===== src/rtl/mem_access_unit_pkg.sv =====
// Shared constants and types for the memory access unit: access-size codes,
// FSM state encoding and lane-geometry helpers.
package mem_access_unit_pkg;

    localparam logic [1:0] MEM_LEN_FULL = 2'd0;
    localparam logic [1:0] MEM_LEN_BYTE = 2'd1;
    localparam logic [1:0] MEM_LEN_HALF = 2'd2;
    localparam logic [1:0] MEM_LEN_WORD = 2'd3;

    typedef enum logic [1:0] {
        StIdle,
        StReq,
        StWait,
        StResp
    } mau_state_e;

    // LANES = DATA_WIDTH/8; OFF_WIDTH = log2(LANES).
    function automatic int unsigned mau_lanes(int unsigned data_width);
        return data_width / 8;
    endfunction

    function automatic int unsigned mau_off_width(int unsigned data_width);
        return $clog2(data_width / 8);
    endfunction

endpackage


===== src/rtl/mem_lane_steer.sv =====
// Combinational byte-lane steering: byte enables, store shift, load
// extract/extend and misalignment detection from size and lane offset.
module mem_lane_steer
    import mem_access_unit_pkg::*;
#(
    parameter int unsigned DATA_WIDTH = 32,
    localparam int unsigned LANES     = mau_lanes(DATA_WIDTH),
    localparam int unsigned OFF_W     = mau_off_width(DATA_WIDTH)
) (
    input  logic [1:0]            len_i,
    input  logic [OFF_W-1:0]      off_i,
    input  logic                  unsigned_i,
    input  logic [DATA_WIDTH-1:0] wdata_i,
    input  logic [DATA_WIDTH-1:0] rdata_i,
    output logic [LANES-1:0]      be_o,
    output logic [DATA_WIDTH-1:0] wdata_o,
    output logic [DATA_WIDTH-1:0] rdata_o,
    output logic                  misaligned_o
);

    logic [LANES-1:0]      be_base;
    logic [DATA_WIDTH-1:0] shifted;
    logic [DATA_WIDTH-1:0] mask;
    logic                  sign;

    assign shifted = rdata_i >> {off_i, 3'b000};
    assign wdata_o = wdata_i << {off_i, 3'b000};
    assign be_o    = be_base << off_i;

    always_comb begin
        be_base      = '0;
        mask         = '0;
        sign         = 1'b0;
        misaligned_o = 1'b0;
        case (len_i)
            MEM_LEN_BYTE: begin
                be_base[0] = 1'b1;
                mask       = DATA_WIDTH'(8'hFF);
                sign       = shifted[7];
            end
            MEM_LEN_HALF: begin
                be_base[1:0] = 2'b11;
                mask         = DATA_WIDTH'(16'hFFFF);
                sign         = shifted[15];
                misaligned_o = off_i[0];
            end
            MEM_LEN_WORD: begin
                // On a 32-bit bus this mask is all ones, making it identical to full width.
                be_base[3:0] = 4'hF;
                mask         = DATA_WIDTH'(32'hFFFF_FFFF);
                sign         = shifted[31];
                misaligned_o = (off_i[1:0] != 2'b00);
            end
            default: begin
                be_base      = '1;
                mask         = '1;
                misaligned_o = (off_i != '0);
            end
        endcase
        rdata_o = (shifted & mask) | ((sign && !unsigned_i) ? ~mask : '0);
    end

endmodule


===== src/rtl/mem_access_unit.sv =====
// Memory access unit: arbitrates fetch and load/store onto one req/gnt,
// rvalid memory port with lane steering, misalignment and timeout handling.
module mem_access_unit
    import mem_access_unit_pkg::*;
#(
    parameter int unsigned DATA_WIDTH     = 32,
    parameter int unsigned ADDR_WIDTH     = 32,
    parameter int unsigned TIMEOUT_CYCLES = 255,
    localparam int unsigned LANES         = mau_lanes(DATA_WIDTH),
    localparam int unsigned OFF_W         = mau_off_width(DATA_WIDTH)
) (
    input  logic                  clk_i,
    input  logic                  rst_ni,
    input  logic                  if_req_i,
    input  logic [ADDR_WIDTH-1:0] if_addr_i,
    output logic                  if_done_o,
    output logic [DATA_WIDTH-1:0] if_data_o,
    input  logic                  ls_req_i,
    input  logic                  ls_store_i,
    input  logic                  ls_unsigned_i,
    input  logic [1:0]            ls_length_i,
    input  logic [ADDR_WIDTH-1:0] ls_addr_i,
    input  logic [DATA_WIDTH-1:0] ls_wdata_i,
    output logic                  ls_done_o,
    output logic [DATA_WIDTH-1:0] ls_rdata_o,
    output logic                  ls_error_o,
    output logic                  if_error_o,
    output logic                  busy_o,
    output logic                  mem_req_o,
    output logic                  mem_we_o,
    output logic [ADDR_WIDTH-1:0] mem_addr_o,
    output logic [DATA_WIDTH-1:0] mem_wdata_o,
    output logic [LANES-1:0]      mem_be_o,
    input  logic                  mem_gnt_i,
    input  logic                  mem_rvalid_i,
    input  logic [DATA_WIDTH-1:0] mem_rdata_i
);

    localparam int unsigned CNT_W = $clog2(TIMEOUT_CYCLES + 2);

    mau_state_e            state_q, state_d;
    logic                  fetch_q, fetch_d;
    logic                  store_q, store_d;
    logic                  unsigned_q, unsigned_d;
    logic                  err_q, err_d;
    logic                  pend_q, pend_d;
    logic [1:0]            len_q, len_d;
    logic [OFF_W-1:0]      off_q, off_d;
    logic [ADDR_WIDTH-1:0] pend_addr_q, pend_addr_d;
    logic                  mem_we_q, mem_we_d;
    logic [ADDR_WIDTH-1:0] mem_addr_q, mem_addr_d;
    logic [LANES-1:0]      mem_be_q, mem_be_d;
    logic [DATA_WIDTH-1:0] mem_wdata_q, mem_wdata_d;
    logic [DATA_WIDTH-1:0] if_data_q, if_data_d;
    logic [DATA_WIDTH-1:0] ls_rdata_q, ls_rdata_d;
    logic [CNT_W-1:0]      cnt_q, cnt_d;

    // Transaction to launch this cycle (new request in IDLE, or pending fetch in RESP).
    logic                  nx_valid, nx_fetch, nx_store, nx_unsigned;
    logic [1:0]            nx_len;
    logic [ADDR_WIDTH-1:0] nx_addr;
    logic [DATA_WIDTH-1:0] nx_wdata;

    logic                  in_wait;
    logic [1:0]            st_len;
    logic [OFF_W-1:0]      st_off;
    logic                  st_uns;
    logic [LANES-1:0]      st_be;
    logic [DATA_WIDTH-1:0] st_wdata, st_rdata;
    logic                  st_mis;
    logic                  tmo;

    always_comb begin
        nx_valid    = 1'b0;
        nx_fetch    = 1'b0;
        nx_store    = 1'b0;
        nx_unsigned = 1'b0;
        nx_len      = MEM_LEN_FULL;
        nx_addr     = '0;
        nx_wdata    = '0;
        if (state_q == StIdle) begin
            if (ls_req_i) begin
                nx_valid    = 1'b1;
                nx_store    = ls_store_i;
                nx_unsigned = ls_unsigned_i;
                nx_len      = ls_length_i;
                nx_addr     = ls_addr_i;
                nx_wdata    = ls_wdata_i;
            end else if (if_req_i) begin
                nx_valid = 1'b1;
                nx_fetch = 1'b1;
                nx_addr  = if_addr_i;
            end
        end else if (state_q == StResp && pend_q) begin
            nx_valid = 1'b1;
            nx_fetch = 1'b1;
            nx_addr  = pend_addr_q;
        end
    end

    // One steering instance: launch-side attributes except while waiting for read data.
    assign in_wait = (state_q == StWait);
    assign st_len  = in_wait ? len_q : nx_len;
    assign st_off  = in_wait ? off_q : nx_addr[OFF_W-1:0];
    assign st_uns  = in_wait ? unsigned_q : nx_unsigned;

    mem_lane_steer #(
        .DATA_WIDTH(DATA_WIDTH)
    ) u_steer (
        .len_i       (st_len),
        .off_i       (st_off),
        .unsigned_i  (st_uns),
        .wdata_i     (nx_wdata),
        .rdata_i     (mem_rdata_i),
        .be_o        (st_be),
        .wdata_o     (st_wdata),
        .rdata_o     (st_rdata),
        .misaligned_o(st_mis)
    );

    assign tmo = (TIMEOUT_CYCLES != 0) && (cnt_q == CNT_W'(TIMEOUT_CYCLES - 1));

    always_comb begin
        state_d     = state_q;
        fetch_d     = fetch_q;
        store_d     = store_q;
        unsigned_d  = unsigned_q;
        err_d       = err_q;
        pend_d      = pend_q;
        len_d       = len_q;
        off_d       = off_q;
        pend_addr_d = pend_addr_q;
        mem_we_d    = mem_we_q;
        mem_addr_d  = mem_addr_q;
        mem_be_d    = mem_be_q;
        mem_wdata_d = mem_wdata_q;
        if_data_d   = if_data_q;
        ls_rdata_d  = ls_rdata_q;
        cnt_d       = '0;

        case (state_q)
            StReq: begin
                if (mem_gnt_i) begin
                    state_d = store_q ? StResp : StWait;
                end else if (tmo) begin
                    state_d = StResp;
                    err_d   = 1'b1;
                end
            end
            StWait: begin
                if (mem_rvalid_i) begin
                    state_d = StResp;
                    if (fetch_q) begin
                        if_data_d = mem_rdata_i;
                    end else begin
                        ls_rdata_d = st_rdata;
                    end
                end else if (tmo) begin
                    state_d = StResp;
                    err_d   = 1'b1;
                end
            end
            StResp: begin
                state_d = StIdle;
                pend_d  = 1'b0;
            end
            default: begin
                if (ls_req_i && if_req_i) begin
                    pend_d      = 1'b1;
                    pend_addr_d = if_addr_i;
                end
            end
        endcase

        if (nx_valid) begin
            fetch_d    = nx_fetch;
            store_d    = nx_store;
            unsigned_d = nx_unsigned;
            len_d      = nx_len;
            off_d      = nx_addr[OFF_W-1:0];
            err_d      = st_mis;
            state_d    = st_mis ? StResp : StReq;
            if (!st_mis) begin
                mem_addr_d  = nx_addr & ~ADDR_WIDTH'(LANES - 1);
                mem_we_d    = nx_store;
                mem_be_d    = nx_store ? st_be : '1;
                mem_wdata_d = nx_store ? st_wdata : '0;
            end
        end

        // Counter restarts on every state entry and only runs in REQ/WAIT.
        if ((state_q == StReq || state_q == StWait) && state_d == state_q &&
            TIMEOUT_CYCLES != 0) begin
            cnt_d = cnt_q + CNT_W'(1);
        end
    end

    always_ff @(posedge clk_i or negedge rst_ni) begin
        if (!rst_ni) begin
            state_q     <= StIdle;
            fetch_q     <= 1'b0;
            store_q     <= 1'b0;
            unsigned_q  <= 1'b0;
            err_q       <= 1'b0;
            pend_q      <= 1'b0;
            len_q       <= MEM_LEN_FULL;
            off_q       <= '0;
            pend_addr_q <= '0;
            mem_we_q    <= 1'b0;
            mem_addr_q  <= '0;
            mem_be_q    <= '0;
            mem_wdata_q <= '0;
            if_data_q   <= '0;
            ls_rdata_q  <= '0;
            cnt_q       <= '0;
        end else begin
            state_q     <= state_d;
            fetch_q     <= fetch_d;
            store_q     <= store_d;
            unsigned_q  <= unsigned_d;
            err_q       <= err_d;
            pend_q      <= pend_d;
            len_q       <= len_d;
            off_q       <= off_d;
            pend_addr_q <= pend_addr_d;
            mem_we_q    <= mem_we_d;
            mem_addr_q  <= mem_addr_d;
            mem_be_q    <= mem_be_d;
            mem_wdata_q <= mem_wdata_d;
            if_data_q   <= if_data_d;
            ls_rdata_q  <= ls_rdata_d;
            cnt_q       <= cnt_d;
        end
    end

    assign mem_req_o   = (state_q == StReq);
    assign mem_we_o    = mem_we_q;
    assign mem_addr_o  = mem_addr_q;
    assign mem_be_o    = mem_be_q;
    assign mem_wdata_o = mem_wdata_q;
    assign busy_o      = (state_q != StIdle);
    assign ls_done_o   = (state_q == StResp) && !fetch_q;
    assign if_done_o   = (state_q == StResp) && fetch_q;
    assign ls_error_o  = ls_done_o && err_q;
    assign if_error_o  = if_done_o && err_q;
    assign ls_rdata_o  = ls_rdata_q;
    assign if_data_o   = if_data_q;

endmodule


===== config.mk =====
export PLATFORM = ihp-sg13g2
export DESIGN_NAME = mem_access_unit
export DESIGN_NICKNAME = d
export VERILOG_FILES = /design/src/rtl/mem_access_unit_pkg.sv /design/src/rtl/mem_lane_steer.sv /design/src/rtl/mem_access_unit.sv
export SDC_FILE = /design/constraint.sdc
export NUM_CORES = 1
export LEC_CHECK = 0
export BUFFER_PORTS_ARGS = -buffer_cell sg13g2_buf_2
export CAP_MARGIN = 20
export CORE_ASPECT_RATIO = 0.6
export CORE_UTILIZATION = 58
export CTS_CLUSTER_SIZE = 4
export DETAILED_ROUTE_END_ITERATION = 16
export PLACE_DENSITY = 0.89
export SLEW_MARGIN = 20
export SYNTH_ARGS = -nofsm -noshare
export SYNTH_HDL_FRONTEND = slang
export SYNTH_SLANG_ARGS = --single-unit
export TNS_END_PERCENT = 5

===== constraint.sdc =====
create_clock -name clk_i -period 3.9 [get_ports clk_i]
set_input_delay 0.195 -clock clk_i [delete_from_list [all_inputs] [get_ports clk_i]]
set_output_delay 0.195 -clock clk_i [all_outputs]
set_load 0.02 [all_outputs]

==> results of run 1 <==
-- kinds of logic after synthesis --
kind of cell           count (synthesis)
XOR/XNOR                               7
multiplexers                         120
AO/OA/AOI/OAI                        230
AND/OR/NAND/NOR                      214
flip-flops                           183
other                                  1
buffers and inverters                106
-- power groups by stage --
stage / registers, mW / clock network (mW) / logic, mW
final: 3.91 / 1.83 / 2.50
after global routing: 3.97 / 1.92 / 2.69
after CTS: 3.91 / 1.84 / 2.49
after detailed placement: 3.92 / 0 / 2.47
after global placement: 3.90 / 0 / 2.40
after floorplan: 4.13 / 0 / 1.44
-- per-layer routing --
| metal | GRT usage, % | vias up |
|---|---|---|
| Metal5 | 0 | - |
| Metal4 | 0.135 | 2 |
| Metal3 | 20.6 | 253 |
| Metal2 | 30.1 | 3851 |
| Metal1 | - | 3924 |
-- layout make-up --
type / instances / area, µm² / share of cell area (%)
tie: 2 / 14.5 / 0.0708
inverter: 27 / 147 / 0.717
timing repair buffer: 387 / 3310 / 16.2
clock buffer: 49 / 1500 / 7.34
sequential: 183 / 8960 / 43.7
multi-input combinational: 571 / 6510 / 31.7
clock inverter: 9 / 49.0 / 0.239
-- Yosys cell counts (all sizes together) (2+ instances only) --
master  instances
buf            79
nand4          10
a21oi          63
dfrbpq        183
or2             2
and2           18
nand2          94
xnor2           3
nor4            2
a21o           41
a221oi         15
or3             2
nor2b           5
and3            4
or4             2
xor2            4
nand2b          8
o21ai          64
nor2           31
nor3           10
nand3b          5
nand3          19
a22oi          47
inv            27
and4            2
mux2          119
-- what timing repair did --
item,in CTS,in global routing
endpoints found under the hold margin,0,1
hold buffers,0,1
gates resized for setup,0,0
-- flip-flops by register name, indices dropped and copies added, names as in the netlist --
| name | cells |
|---|---|
| err_q | 1 |
| pend_q | 1 |
| off_q | 2 |
| mem_addr_o | 30 |
| unsigned_q | 1 |
| if_data_o | 32 |
| mem_we_o | 1 |
| mem_wdata_o | 32 |
| mem_be_o | 4 |
| cnt_q | 9 |
| fetch_q | 1 |
| ls_rdata_o | 32 |
| state_q | 2 |
| store_q | 1 |
| pend_addr_q | 32 |
| len_q | 2 |
-- worst reg2reg max path, stage by stage (launching register included) --
cell      delay, ps
dfrbpq_1        240
nor2b_1         130
buf_1           160
a221oi_1        460
buf_1           280
buf_1           220
buf_1           240
buf_1           250
mux2_1          230
mux2_1          120
mux2_1          110
-- worst paths after layout --
kind                       slack, ps              end  depth (start not counted)          from
setup / recovery                1330    ls_rdata_o[3]                         10    state_q[1]
hold / removal                    30    if_data_o[11]                          1        rst_ni
setup reg to reg                1330    ls_rdata_o[3]                         10    state_q[1]
hold reg to reg                  290      mem_be_o[1]                          2   mem_be_o[1]
max in group asynchronous       2630  pend_addr_q[20]                          6        rst_ni
min in group clk_i                30   pend_addr_q[8]                          2  if_addr_i[8]
-- stage by stage --
stage          hold WS [ps]  cells
6_report               29.2   1228
5_1_grt                7.44   1228
4_1_cts                4.14   1227
3_5_place_dp            279   1169
3_3_place_gp            271   1169
2_1_floorplan           255    862
==> load_flow_metrics.sql, run 1 <==
INSERT INTO impl_metrics (metric_group, metric, value, unit) VALUES
('timing', 'setup_violations', '0', ''),
('synth', 'synth_mux_area_share', '13.3', '%'),
('timing', 'max_slew.worst_pin.slew', '582', 'ps'),
('timing', 'post-route-min-period', '2570', 'ps'),
('global_route', 'pin_count_of_the_biggest_net_entering_global_routing', '17', ''),
('power', 'clock_power_share', '22.2', '%'),
('timing', 'drv_fanout', '1', ''),
('synth', 'synth-main-ff-cell', 'dfrbpq_1', ''),
('synth', 'synth-simple-area-share', '10.9', '%'),
('timing', 'final.setup.tns', '0', 'ps'),
('timing', 'finalHoldViolations', '0', ''),
('synth', 'combinational_family_with_the_most_area_after_synthesis', 'compound AO/OA/AOI/OAI gates', ''),
('finish', 'number_of_nets_at_the_end_of_the_flow', '1359', ''),
('synth', 'synthesis.area_per_instance', '19.2', 'µm²'),
('finish', 'num_antenna_cells', '0', ''),
('global_route', 'antenna_found_initial', '0', ''),
('global_route', 'overflow', '0', ''),
('critical_path', 'cp_cell_instances', 'nor2b_1, buf_1, a221oi_1, buf_1, buf_1, buf_1, buf_1, mux2_1, mux2_1, mux2_1', ''),
('critical_path', 'timing.critical_path.buf_inv', '5', ''),
('drt', 'max_layer_used', 'Metal5', ''),
('finish', 'fin_area', '20500', 'µm²'),
('synth', 'netlist.area_leader.share', '54.3', '%'),
('run', 'number_of_max_cap_violations', '0', ''),
('drt', 'wl_metal4', '1460', 'µm'),
('synth', 'yosysWarningCount', '1', ''),
('floorplanning', 'die_height', '166', 'µm'),
('synth', 'synth.lib_cells_used.distinct', '32', ''),
('timing', 'final_critical_path_setup_slack', '1330', 'ps'),
('placed_design', 'dpl.hpwl', '32500', 'µm'),
('critical_path', 'critPathMaxStageDelay', '460', 'ps'),
('placed_design', 'port_buffers', '274', ''),
('clock_network', 'clock_path_buffers', '3', ''),
('power', 'share_seq_of_total_power', '47.4', '%'),
('drt', 'route.detailed.wl_per_inst', '33.1', 'µm'),
('clock_network', 'numCtsBuffers', '49', ''),
('critical_path', 'worst-path-max-fanout', '8', ''),
('global_route', 'grt_util_all_layers', '12.5', '%'),
('timing', 'slew_viol_final', '0', ''),
('synth', 'synth_sequential_area_ratio', '54.3', '%'),
('drt', 'metal3RoutedLength', '18600', 'µm'),
('finish', 'drive_above_1_share', '26.5', '%'),
('clock_network', 'clock_tree.root_cell', 'buf_8', ''),
('global_route', 'first_global_vias', '8447', ''),
('finish', 'fillCellCount', '1178', ''),
('drt', 'routed_wirelength', '40700', 'µm'),
('synth', 'synth_area', '16500', 'µm²'),
('placed_design', 'dpl-instance-area', '18900', 'µm²'),
('drt', 'metal2_layer_wirelength_in_the_final_routing', '20600', 'µm'),
('finish', 'mostFrequentLayoutCells', '274 x buf_2, 183 x dfrbpq_1, 119 x mux2_1', ''),
('power', 'power_leakage', '630', 'nW'),
('drt', 'detail_route.iter0.violations', '521', ''),
('outcome', 'failed_checks', 'fanout limit', ''),
('power', 'report.power.total', '8.24', 'mW'),
('outcome', 'outcome', 'finished, violations left', ''),
('min_path', 'hp-class', 'in2async', ''),
('global_route', 'grt_first_pass_wirelength', '61700', 'µm'),
('clock_network', 'cts.reportedPaths.clkPinSlew', '30', 'ps'),
('synth', 'netlist.top_cell.by_area', 'dfrbpq_1', ''),
('power', 'net-switching-power', '2.34', 'mW'),
('clock_network', 'worstSkewPairLatency', '370', 'ps'),
('critical_path', 'crit_arrival', '2810', 'ps'),
('synth', 'syn-instance-count', '861', ''),
('clock_network', 'htree_num_levels', '5', ''),
('power', 'net_sw_share', '28.3', '%'),
('floorplanning', 'fp.dieW', '253', 'µm'),
('power', 'internal_power', '5.91', 'mW'),
('drt', 'detail_route.first_pass.iterations', '5', ''),
('critical_path', 'critPathCaptureType', 'flip-flop', ''),
('critical_path', 'worst_setup_path_start_kind', 'flip-flop', ''),
('timing', 'slew-limit-headroom', '76.8', '%'),
('power', 'power.density_cell_area', '402', 'nW/µm²');
No activity file was read; power rests on OpenSTA's default activity.
==> run 2, diff against run 1 <==
- CORE_UTILIZATION: 58 -> 48
- PLACE_DENSITY: 0.89 -> 0.78
- clock period: 3.9 -> 2.25 ns (I/O delays scaled with it)
==> run 2 against run 1 <==
Effect of this change:
- the flow still finishes with violations (fanout limit)
- clock skew shrank 1.1 ps
- hold slack better by 2.9 ps
- via count up 4.7%
- clock power rose by 74%
- first-iteration DRC count grew 2.9%
- setup slack got worse by 1200 ps
- die area up 17%
- sequential power is 73% higher
- core utilization decreased by 7.2 points
- critical endpoint is now mem_wdata_o[15]
- largest cell class unchanged
==> load_flow_metrics.sql, run 2 (synthesis results as in run 1) <==
INSERT INTO impl_metrics (metric_group, metric, value, unit) VALUES
('drt', 'metal3RoutedLength', '19800', 'µm'),
('power', 'power.density_cell_area', '659', 'nW/µm²'),
('timing', 'drv_fanout', '1', ''),
('drt', 'ant_nets', '0', ''),
('timing', 'setup_violations', '0', ''),
('outcome', 'outcome', 'finished, violations left', ''),
('placed_design', 'place.detailed.instances', '1200', ''),
('min_path', 'hold-path-cell-count', '4', ''),
('drt', 'wl_metal4', '1450', 'µm'),
('clock_network', 'numClockSinks', '183', ''),
('global_route', 'first_global_vias', '8875', ''),
('drt', 'route.detailed.wl_per_inst', '33.0', 'µm'),
('drt', 'drc_errors', '0', ''),
('clock_network', 'htree_num_levels', '5', ''),
('clock_network', 'clock_tree.root_cell', 'buf_8', ''),
('clock_network', 'numCtsBuffers', '49', ''),
('outcome', 'failed_checks', 'fanout limit', ''),
('clock_network', 'cts.reportedPaths.clkPinSlew', '30', 'ps'),
('placed_design', 'finalWeightedCongestion', '0.599', ''),
('drt', 'detail_route.first_pass.iterations', '5', ''),
('finish', 'syn_to_final_growth', '34.1', '%'),
('placed_design', 'port_buffers', '274', ''),
('floorplanning', 'rows', '37', ''),
('placed_design', 'dpl.hpwl', '33900', 'µm'),
('floorplanning', 'fp.dieW', '274', 'µm'),
('floorplanning', 'floorplan.core_area', '33400', 'µm²'),
('critical_path', 'worst-path-max-fanout', '8', ''),
('clock_network', 'worstSkewPairLatency', '370', 'ps'),
('timing', 'slew-limit-headroom', '84.5', '%'),
('global_route', 'pin_count_of_the_biggest_net_entering_global_routing', '17', ''),
('timing', 'final.setup.tns', '0', 'ps'),
('critical_path', 'crit_type', 'reg2reg', ''),
('drt', 'routed_wirelength', '44300', 'µm'),
('finish', 'number_of_nets_at_the_end_of_the_flow', '1475', ''),
('critical_path', 'worst_setup_path_start_kind', 'flip-flop', ''),
('timing', 'max_slew.worst_pin.slew', '389', 'ps'),
('finish', 'drive_above_1_share', '25.6', '%'),
('critical_path', 'critPathCaptureType', 'flip-flop', ''),
('floorplanning', 'die_height', '179', 'µm'),
('timing', 'unrepaired_setup_endpoints_after_global_routing', 'yes', ''),
('run', 'number_of_max_cap_violations', '0', ''),
('timing', 'finalHoldViolations', '0', ''),
('clock_network', 'clock_path_buffers', '3', ''),
('drt', 'detail_route.iter0.violations', '536', ''),
('drt', 'routed-via-count', '8411', ''),
('global_route', 'grt_util_all_layers', '11.6', '%'),
('drt', 'max_layer_used', 'Metal5', ''),
('floorplanning', 'top_level_ports', '277', ''),
('timing', 'hold_ws', '32.0', 'ps'),
('finish', 'mostFrequentLayoutCells', '289 x buf_2, 183 x dfrbpq_1, 129 x buf_1', ''),
('critical_path', 'path_depth_of_the_worst_reg2reg_path', '11', ''),
('finish', 'num_antenna_cells', '0', ''),
('timing', 'post-route-min-period', '2130', 'ps'),
('critical_path', 'cp.required', '2490', 'ps'),
('drt', 'vias_cell', '6.26', ''),
('placed_design', 'place_worst_setup_slack', '9.56', 'ps'),
('finish', 'layout.cells.non_filler', '1344', ''),
('global_route', 'antenna_found_initial', '0', ''),
('global_route', 'grt_first_pass_wirelength', '65700', 'µm'),
('clock_network', 'cts_tree', 'done', ''),
('timing', 'fin_worst_skew', '5.82', 'ps'),
('drt', 'metal2_layer_wirelength_in_the_final_routing', '23100', 'µm'),
('timing', 'slew_viol_final', '0', ''),
('floorplanning', 'num_tap_cells', '0', ''),
('global_route', 'overflow', '0', ''),
('timing', 'fin_crit_sh', '94.9', '%'),
('power', 'power_leakage', '883', 'nW'),
('finish', 'fillCellCount', '1610', ''),
('timing', 'max_freq', '468', 'MHz'),
('floorplanning', 'initial_core_util', '49.4', '%'),
('power', 'worst_ir_drop_vdd', '6.89', 'mV'),
('floorplanning', 'die_area', '49000', 'µm²'),
('min_path', 'hp-class', 'in2reg', ''),
('critical_path', 'crit_arrival', '2370', 'ps'),
('finish', 'most_frequent_standard_cell_in_the_layout_excluding_fill_and_tap_cells', 'buf_2', ''),
('timing', 'final_critical_path_setup_slack', '115', 'ps');
==> run 2: cell count changes in the layout (fill, tap and decap cells not counted), sizes merged <==
cell / delta
buf: +34
dlygate4sd3: +82
==> run 2: metal layers <==
metal | GRT usage (%) | vias to the layer above
Metal5 | 0 | -
Metal4 | 0.327 | 2
Metal3 | 18.9 | 215
Metal2 | 28.4 | 4035
Metal1 | - | 4159
==> run 2: stage by stage <==
stage / util [%] / instance area [µm²] / total power, mW
floorplan: - / 16500 / 9.67
global placement: 57.3 / 19200 / 11.1
CTS: 66.1 / 22100 / 14.5
finish: 66.2 / 22100 / 14.6
detailed placement: 57.4 / 19200 / 11.2
global route: 66.2 / 22100 / 15.2
==> run 2: final cells by class <==
type | count | area, µm² | area share [%]
flip-flops and latches | 183 | 8960 | 40.5
multi-input cells | 571 | 6510 | 29.4
repair buffers | 503 | 4940 | 22.3
clock buffers | 49 | 1500 | 6.80
inverters | 27 | 147 | 0.664
clock inverters | 9 | 49.0 | 0.221
tie cells | 2 | 14.5 | 0.0656
==> run 2: critical path, cell delays in order (launching register included) <==
cell      delay (ps)
dfrbpq_1         240
buf_1            150
nor2_2            80
and2_1           130
a221oi_1         350
nor2b_1          190
or3_2            270
buf_1            170
buf_1            100
buf_1            140
buf_1            100
o21ai_1           80
==> run 2: timing repair <==
item	CTS	global route
pin swaps	0	1
endpoints found under the hold margin	91	0
setup endpoints to repair	5	31
setup buffers	2	1
hold buffers	83	0
gates resized for setup	0	8
==> run 2: power breakdown <==
group / switching (mW) / internal (mW) / total (mW)
Clock: 1.06 / 2.12 / 3.18
Sequential: 0.506 / 6.26 / 6.77
Combinational: 2.58 / 2.05 / 4.63
Total: 4.15 / 10.4 / 14.6
==> run 2: path summary, 6_finish.rpt <==
path | from | to | slack (ps)
min in group asynchronous | rst_ni | mem_wdata_o[2] | 150
setup reg to reg | state_q[0] | mem_wdata_o[15] | 120
hold reg to reg | cnt_q[0] | cnt_q[0] | 280
setup / recovery | state_q[0] | mem_wdata_o[15] | 120
max in group asynchronous | rst_ni | pend_addr_q[12] | 1500
hold / removal | ls_addr_i[5] | mem_addr_o[5] | 30
==> run 3, diff against run 2 <==
- BUFFER_PORTS_ARGS: -buffer_cell sg13g2_buf_2 -> not set
- CORE_UTILIZATION: 48 -> 57
- DONT_BUFFER_PORTS: not set -> 1
- PLACE_DENSITY: 0.78 -> 0.79
- SYNTH_HIERARCHICAL: not set -> 1
==> run 3 against run 2 <==
Effect of this change:
- the flow finishes with violations (hold timing, fanout limit)
- register-to-register slack better by 99 ps
- highest routed layer is now Metal4
- sequential share of layout area up 3.3 points
- total power down 5.1%
- final cell count down 16%
- largest power group unchanged
==> load_flow_metrics.sql, run 3 <==
INSERT INTO impl_metrics (metric_group, metric, value, unit) VALUES
('outcome', 'outcome', 'finished, violations left', ''),
('outcome', 'failed_checks', 'hold timing, fanout limit', ''),
('timing', 'slew_viol_final', '0', ''),
('power', 'power_leakage', '754', 'nW'),
('timing', 'unrepaired_setup_endpoints_after_global_routing', 'no', ''),
('timing', 'max_freq', '491', 'MHz'),
('finish', 'layout.cells.non_filler', '1128', ''),
('global_route', 'grt_util_all_layers', '12.2', '%'),
('floorplanning', 'num_tap_cells', '0', ''),
('placed_design', 'place.detailed.instances', '971', ''),
('power', 'power.density_cell_area', '676', 'nW/µm²'),
('power', 'worst_ir_drop_vdd', '9.59', 'mV'),
('synth', 'yosysWarningCount', '4', ''),
('synth', 'synth_sequential_area_ratio', '51.0', '%'),
('synth', 'synth.lib_cells_used.distinct', '31', ''),
('synth', 'netlist_top_cells_count', '183 x dfrbpq_1, 146 x mux2_1, 135 x o21ai_1', ''),
('placed_design', 'dpl.hpwl', '30400', 'µm'),
('critical_path', 'worst-path-max-fanout', '8', ''),
('finish', 'number_of_nets_at_the_end_of_the_flow', '1259', ''),
('timing', 'fin_worst_skew', '6.79', 'ps'),
('clock_network', 'numCtsBuffers', '49', ''),
('global_route', 'pin_count_of_the_biggest_net_entering_global_routing', '107', ''),
('timing', 'slew-limit-headroom', '70.9', '%'),
('drt', 'routed_wirelength', '43000', 'µm'),
('placed_design', 'place_worst_setup_slack', '243', 'ps'),
('timing', 'final_critical_path_setup_slack', '214', 'ps'),
('drt', 'detail_route.first_pass.iterations', '4', ''),
('synth', 'netlist.top_cell.by_area', 'dfrbpq_1', ''),
('critical_path', 'cp_cell_instances', 'and3_1, nand2_1, nand3_1, a21o_1, buf_1, buf_1, buf_1, buf_1, a21oi_1, o21ai_1, nand2_1, o21ai_1', ''),
('floorplanning', 'rows', '35', ''),
('finish', 'sequential_cell_area', '8960', 'µm²'),
('synth', 'synth.ff_latch_count', '183', ''),
('clock_network', 'numClockSinks', '183', ''),
('critical_path', 'cp.required', '2480', 'ps'),
('drt', 'vias_cell', '6.93', ''),
('drt', 'detail_route.iter0.violations', '513', ''),
('timing', 'drv_fanout', '5', ''),
('finish', 'fin_area', '20500', 'µm²'),
('global_route', 'first_global_vias', '7990', ''),
('drt', 'route.detailed.wl_per_inst', '38.1', 'µm'),
('finish', 'num_antenna_cells', '0', ''),
('floorplanning', 'floorplan.core_area', '29900', 'µm²'),
('floorplanning', 'fp.dieW', '262', 'µm'),
('synth', 'synthesis.area_per_instance', '18.4', 'µm²'),
('placed_design', 'dpl-instance-area', '17400', 'µm²'),
('finish', 'fillCellCount', '1326', ''),
('timing', 'hold_ws', '-19.5', 'ps'),
('critical_path', 'crit-reg2reg-capture', 'mem_wdata_o[26]', ''),
('timing', 'setup_violations', '0', ''),
('critical_path', 'path_depth_of_the_worst_reg2reg_path', '12', ''),
('critical_path', 'critical_path.most_common_cell', 'buf_1', ''),
('critical_path', 'reg2reg_setup_slack', '210', 'ps'),
('timing', 'max_slew.worst_pin.slew', '731', 'ps'),
('min_path', 'hp-class', 'in2async', ''),
('synth', 'synth_area', '17600', 'µm²'),
('clock_network', 'cts_tree', 'done', ''),
('finish', 'syn_to_final_growth', '16.5', '%'),
('timing', 'final.setup.tns', '0', 'ps'),
('run', 'number_of_max_cap_violations', '0', ''),
('drt', 'drc_errors', '0', ''),
('floorplanning', 'die_area', '44800', 'µm²'),
('finish', 'most_frequent_standard_cell_in_the_layout_excluding_fill_and_tap_cells', 'dfrbpq_1', ''),
('floorplanning', 'top_level_ports', '277', ''),
('drt', 'routed-via-count', '7817', ''),
('synth', 'syn-instance-count', '955', ''),
('finish', 'multi_input_comb_area', '7480', 'µm²'),
('global_route', 'antenna_found_initial', '0', ''),
('floorplanning', 'die_height', '171', 'µm'),
('clock_network', 'cts.reportedPaths.clkPinSlew', '30', 'ps'),
('finish', 'drive_above_1_share', '5.41', '%'),
('critical_path', 'critPathCaptureType', 'flip-flop', ''),
('clock_network', 'worstSkewPairLatency', '370', 'ps'),
('clock_network', 'clock_path_buffers', '3', ''),
('global_route', 'overflow', '0', ''),
('critical_path', 'reg2reg_launch_point', 'state_q[0]', ''),
('global_route', 'grt_first_pass_wirelength', '62300', 'µm'),
('timing', 'post-route-min-period', '2040', 'ps'),
('synth', 'synth-main-ff-cell', 'dfrbpq_1', ''),
('timing', 'fin_crit_sh', '90.5', '%'),
('critical_path', 'worst_path_max_delay_cell', 'dfrbpq_1', ''),
('critical_path', 'critPathMaxStageDelay', '210', 'ps'),
('critical_path', 'crit_arrival', '2270', 'ps'),
('clock_network', 'htree_num_levels', '5', ''),
('synth', 'netlist_top_cells_area', 'dfrbpq_1 51%, mux2_1 15%, o21ai_1 7.0%, and2_1 4.0%, nand2_1 2.7%', ''),
('finish', 'mostFrequentLayoutCells', '183 x dfrbpq_1, 146 x mux2_1, 135 x o21ai_1', ''),
('floorplanning', 'initial_core_util', '58.8', '%'),
('placed_design', 'finalWeightedCongestion', '0.568', ''),
('synth', 'post-synth-top-count-cell', 'dfrbpq_1', ''),
('clock_network', 'clock_tree.root_cell', 'buf_8', ''),
('placed_design', 'port_buffers', '0', ''),
('critical_path', 'crit_type', 'reg2reg', ''),
('synth', 'netlist.area_leader.share', '51.0', '%'),
('clock_network', 'total_of_cells_resized_after_clock_tree_synthesis', '0', ''),
('critical_path', 'worst_setup_path_start_kind', 'flip-flop', ''),
('timing', 'finalHoldViolations', '43', ''),
('drt', 'ant_nets', '0', '');
[run 3: cell types whose count changed after synthesis, sizes merged, moves of 8 or more]
cell / before / now
a21o: 41 / 21
a21oi: 63 / 38
a22oi: 47 / 39
and2: 18 / 77
inv: 27 / 40
mux2: 119 / 146
nand2: 94 / 66
nor2b: 5 / 32
o21ai: 64 / 135
[run 3: routing by layer]
metal / vias to the layer above / global-route usage, % / wire length [µm]
Metal2: 3792 / 29.2 / 21500
Metal3: 220 / 20.2 / 20000
Metal1: 3805 / - / -
Metal5: - / 0 / 0
Metal4: 0 / 0.299 / 1470
[run 3: critical path: cells and delay by family, from the launching register on]
| kind | cells | cell delay, ps |
|---|---|---|
| buffers and inverters | 4 | 710 |
| DFF | 1 | 210 |
| and+or+nand+nor | 4 | 400 |
| AOI/OAI and AO/OA | 4 | 560 |
[run 3: how the worst max path moves through the flow]
stage | startpoint | to | slack [ps]
floorplan | pend_q | mem_wdata_o[30] | 170
global placement | state_q[0] | ls_rdata_o[26] | 310
detailed placement | state_q[0] | ls_rdata_o[28] | 240
CTS | rst_ni | if_data_o[15] | 100
global route | state_q[1] | mem_addr_o[5] | 50
finish | state_q[0] | mem_wdata_o[26] | 210
[run 3: area by class of cell]
type	instances	area share, %
Clock buffer	49	7.35
Clock inverter	9	0.239
Inverter	40	1.06
Multi-Input combinational cell	650	36.6
Sequential cell	183	43.8
Tie cell	2	0.0709
Timing Repair Buffer	195	10.9
[run 3: metrics by stage]
| step | power [mW] | hold slack [ps] | util [%] |
|---|---|---|---|
| after floorplan | 9.61 | 210 | - |
| after global placement | 10.4 | 225 | 58.2 |
| after detailed placement | 10.4 | 221 | 58.2 |
| after CTS | 13.8 | 0.215 | 67.6 |
| after global routing | 14.4 | 3.73 | 68.4 |
| final | 13.8 | -19.5 | 68.4 |
[run 3: power breakdown]
| part | switching, mW | internal, mW |
|---|---|---|
| Sequential | 1.00 | 6.01 |
| Combinational | 1.88 | 1.75 |
| Clock | 1.08 | 2.12 |
| Total | 3.96 | 9.87 |
[run 3: cell families after synthesis]
kind of cell | share of synthesized area (%)
AO/OA/AOI/OAI | 13.5
XOR/XNOR | 0.0826
buffers and inverters | 6.38
flip-flops | 51.0
multiplexers | 16.4
other | 0.0413
AND/OR/NAND/NOR | 12.6
[run 3: repair_timing]
item,CTS,global route
hold endpoints to repair,190,23
setup buffers,0,0
setup endpoints to repair,0,0
hold buffers,78,6
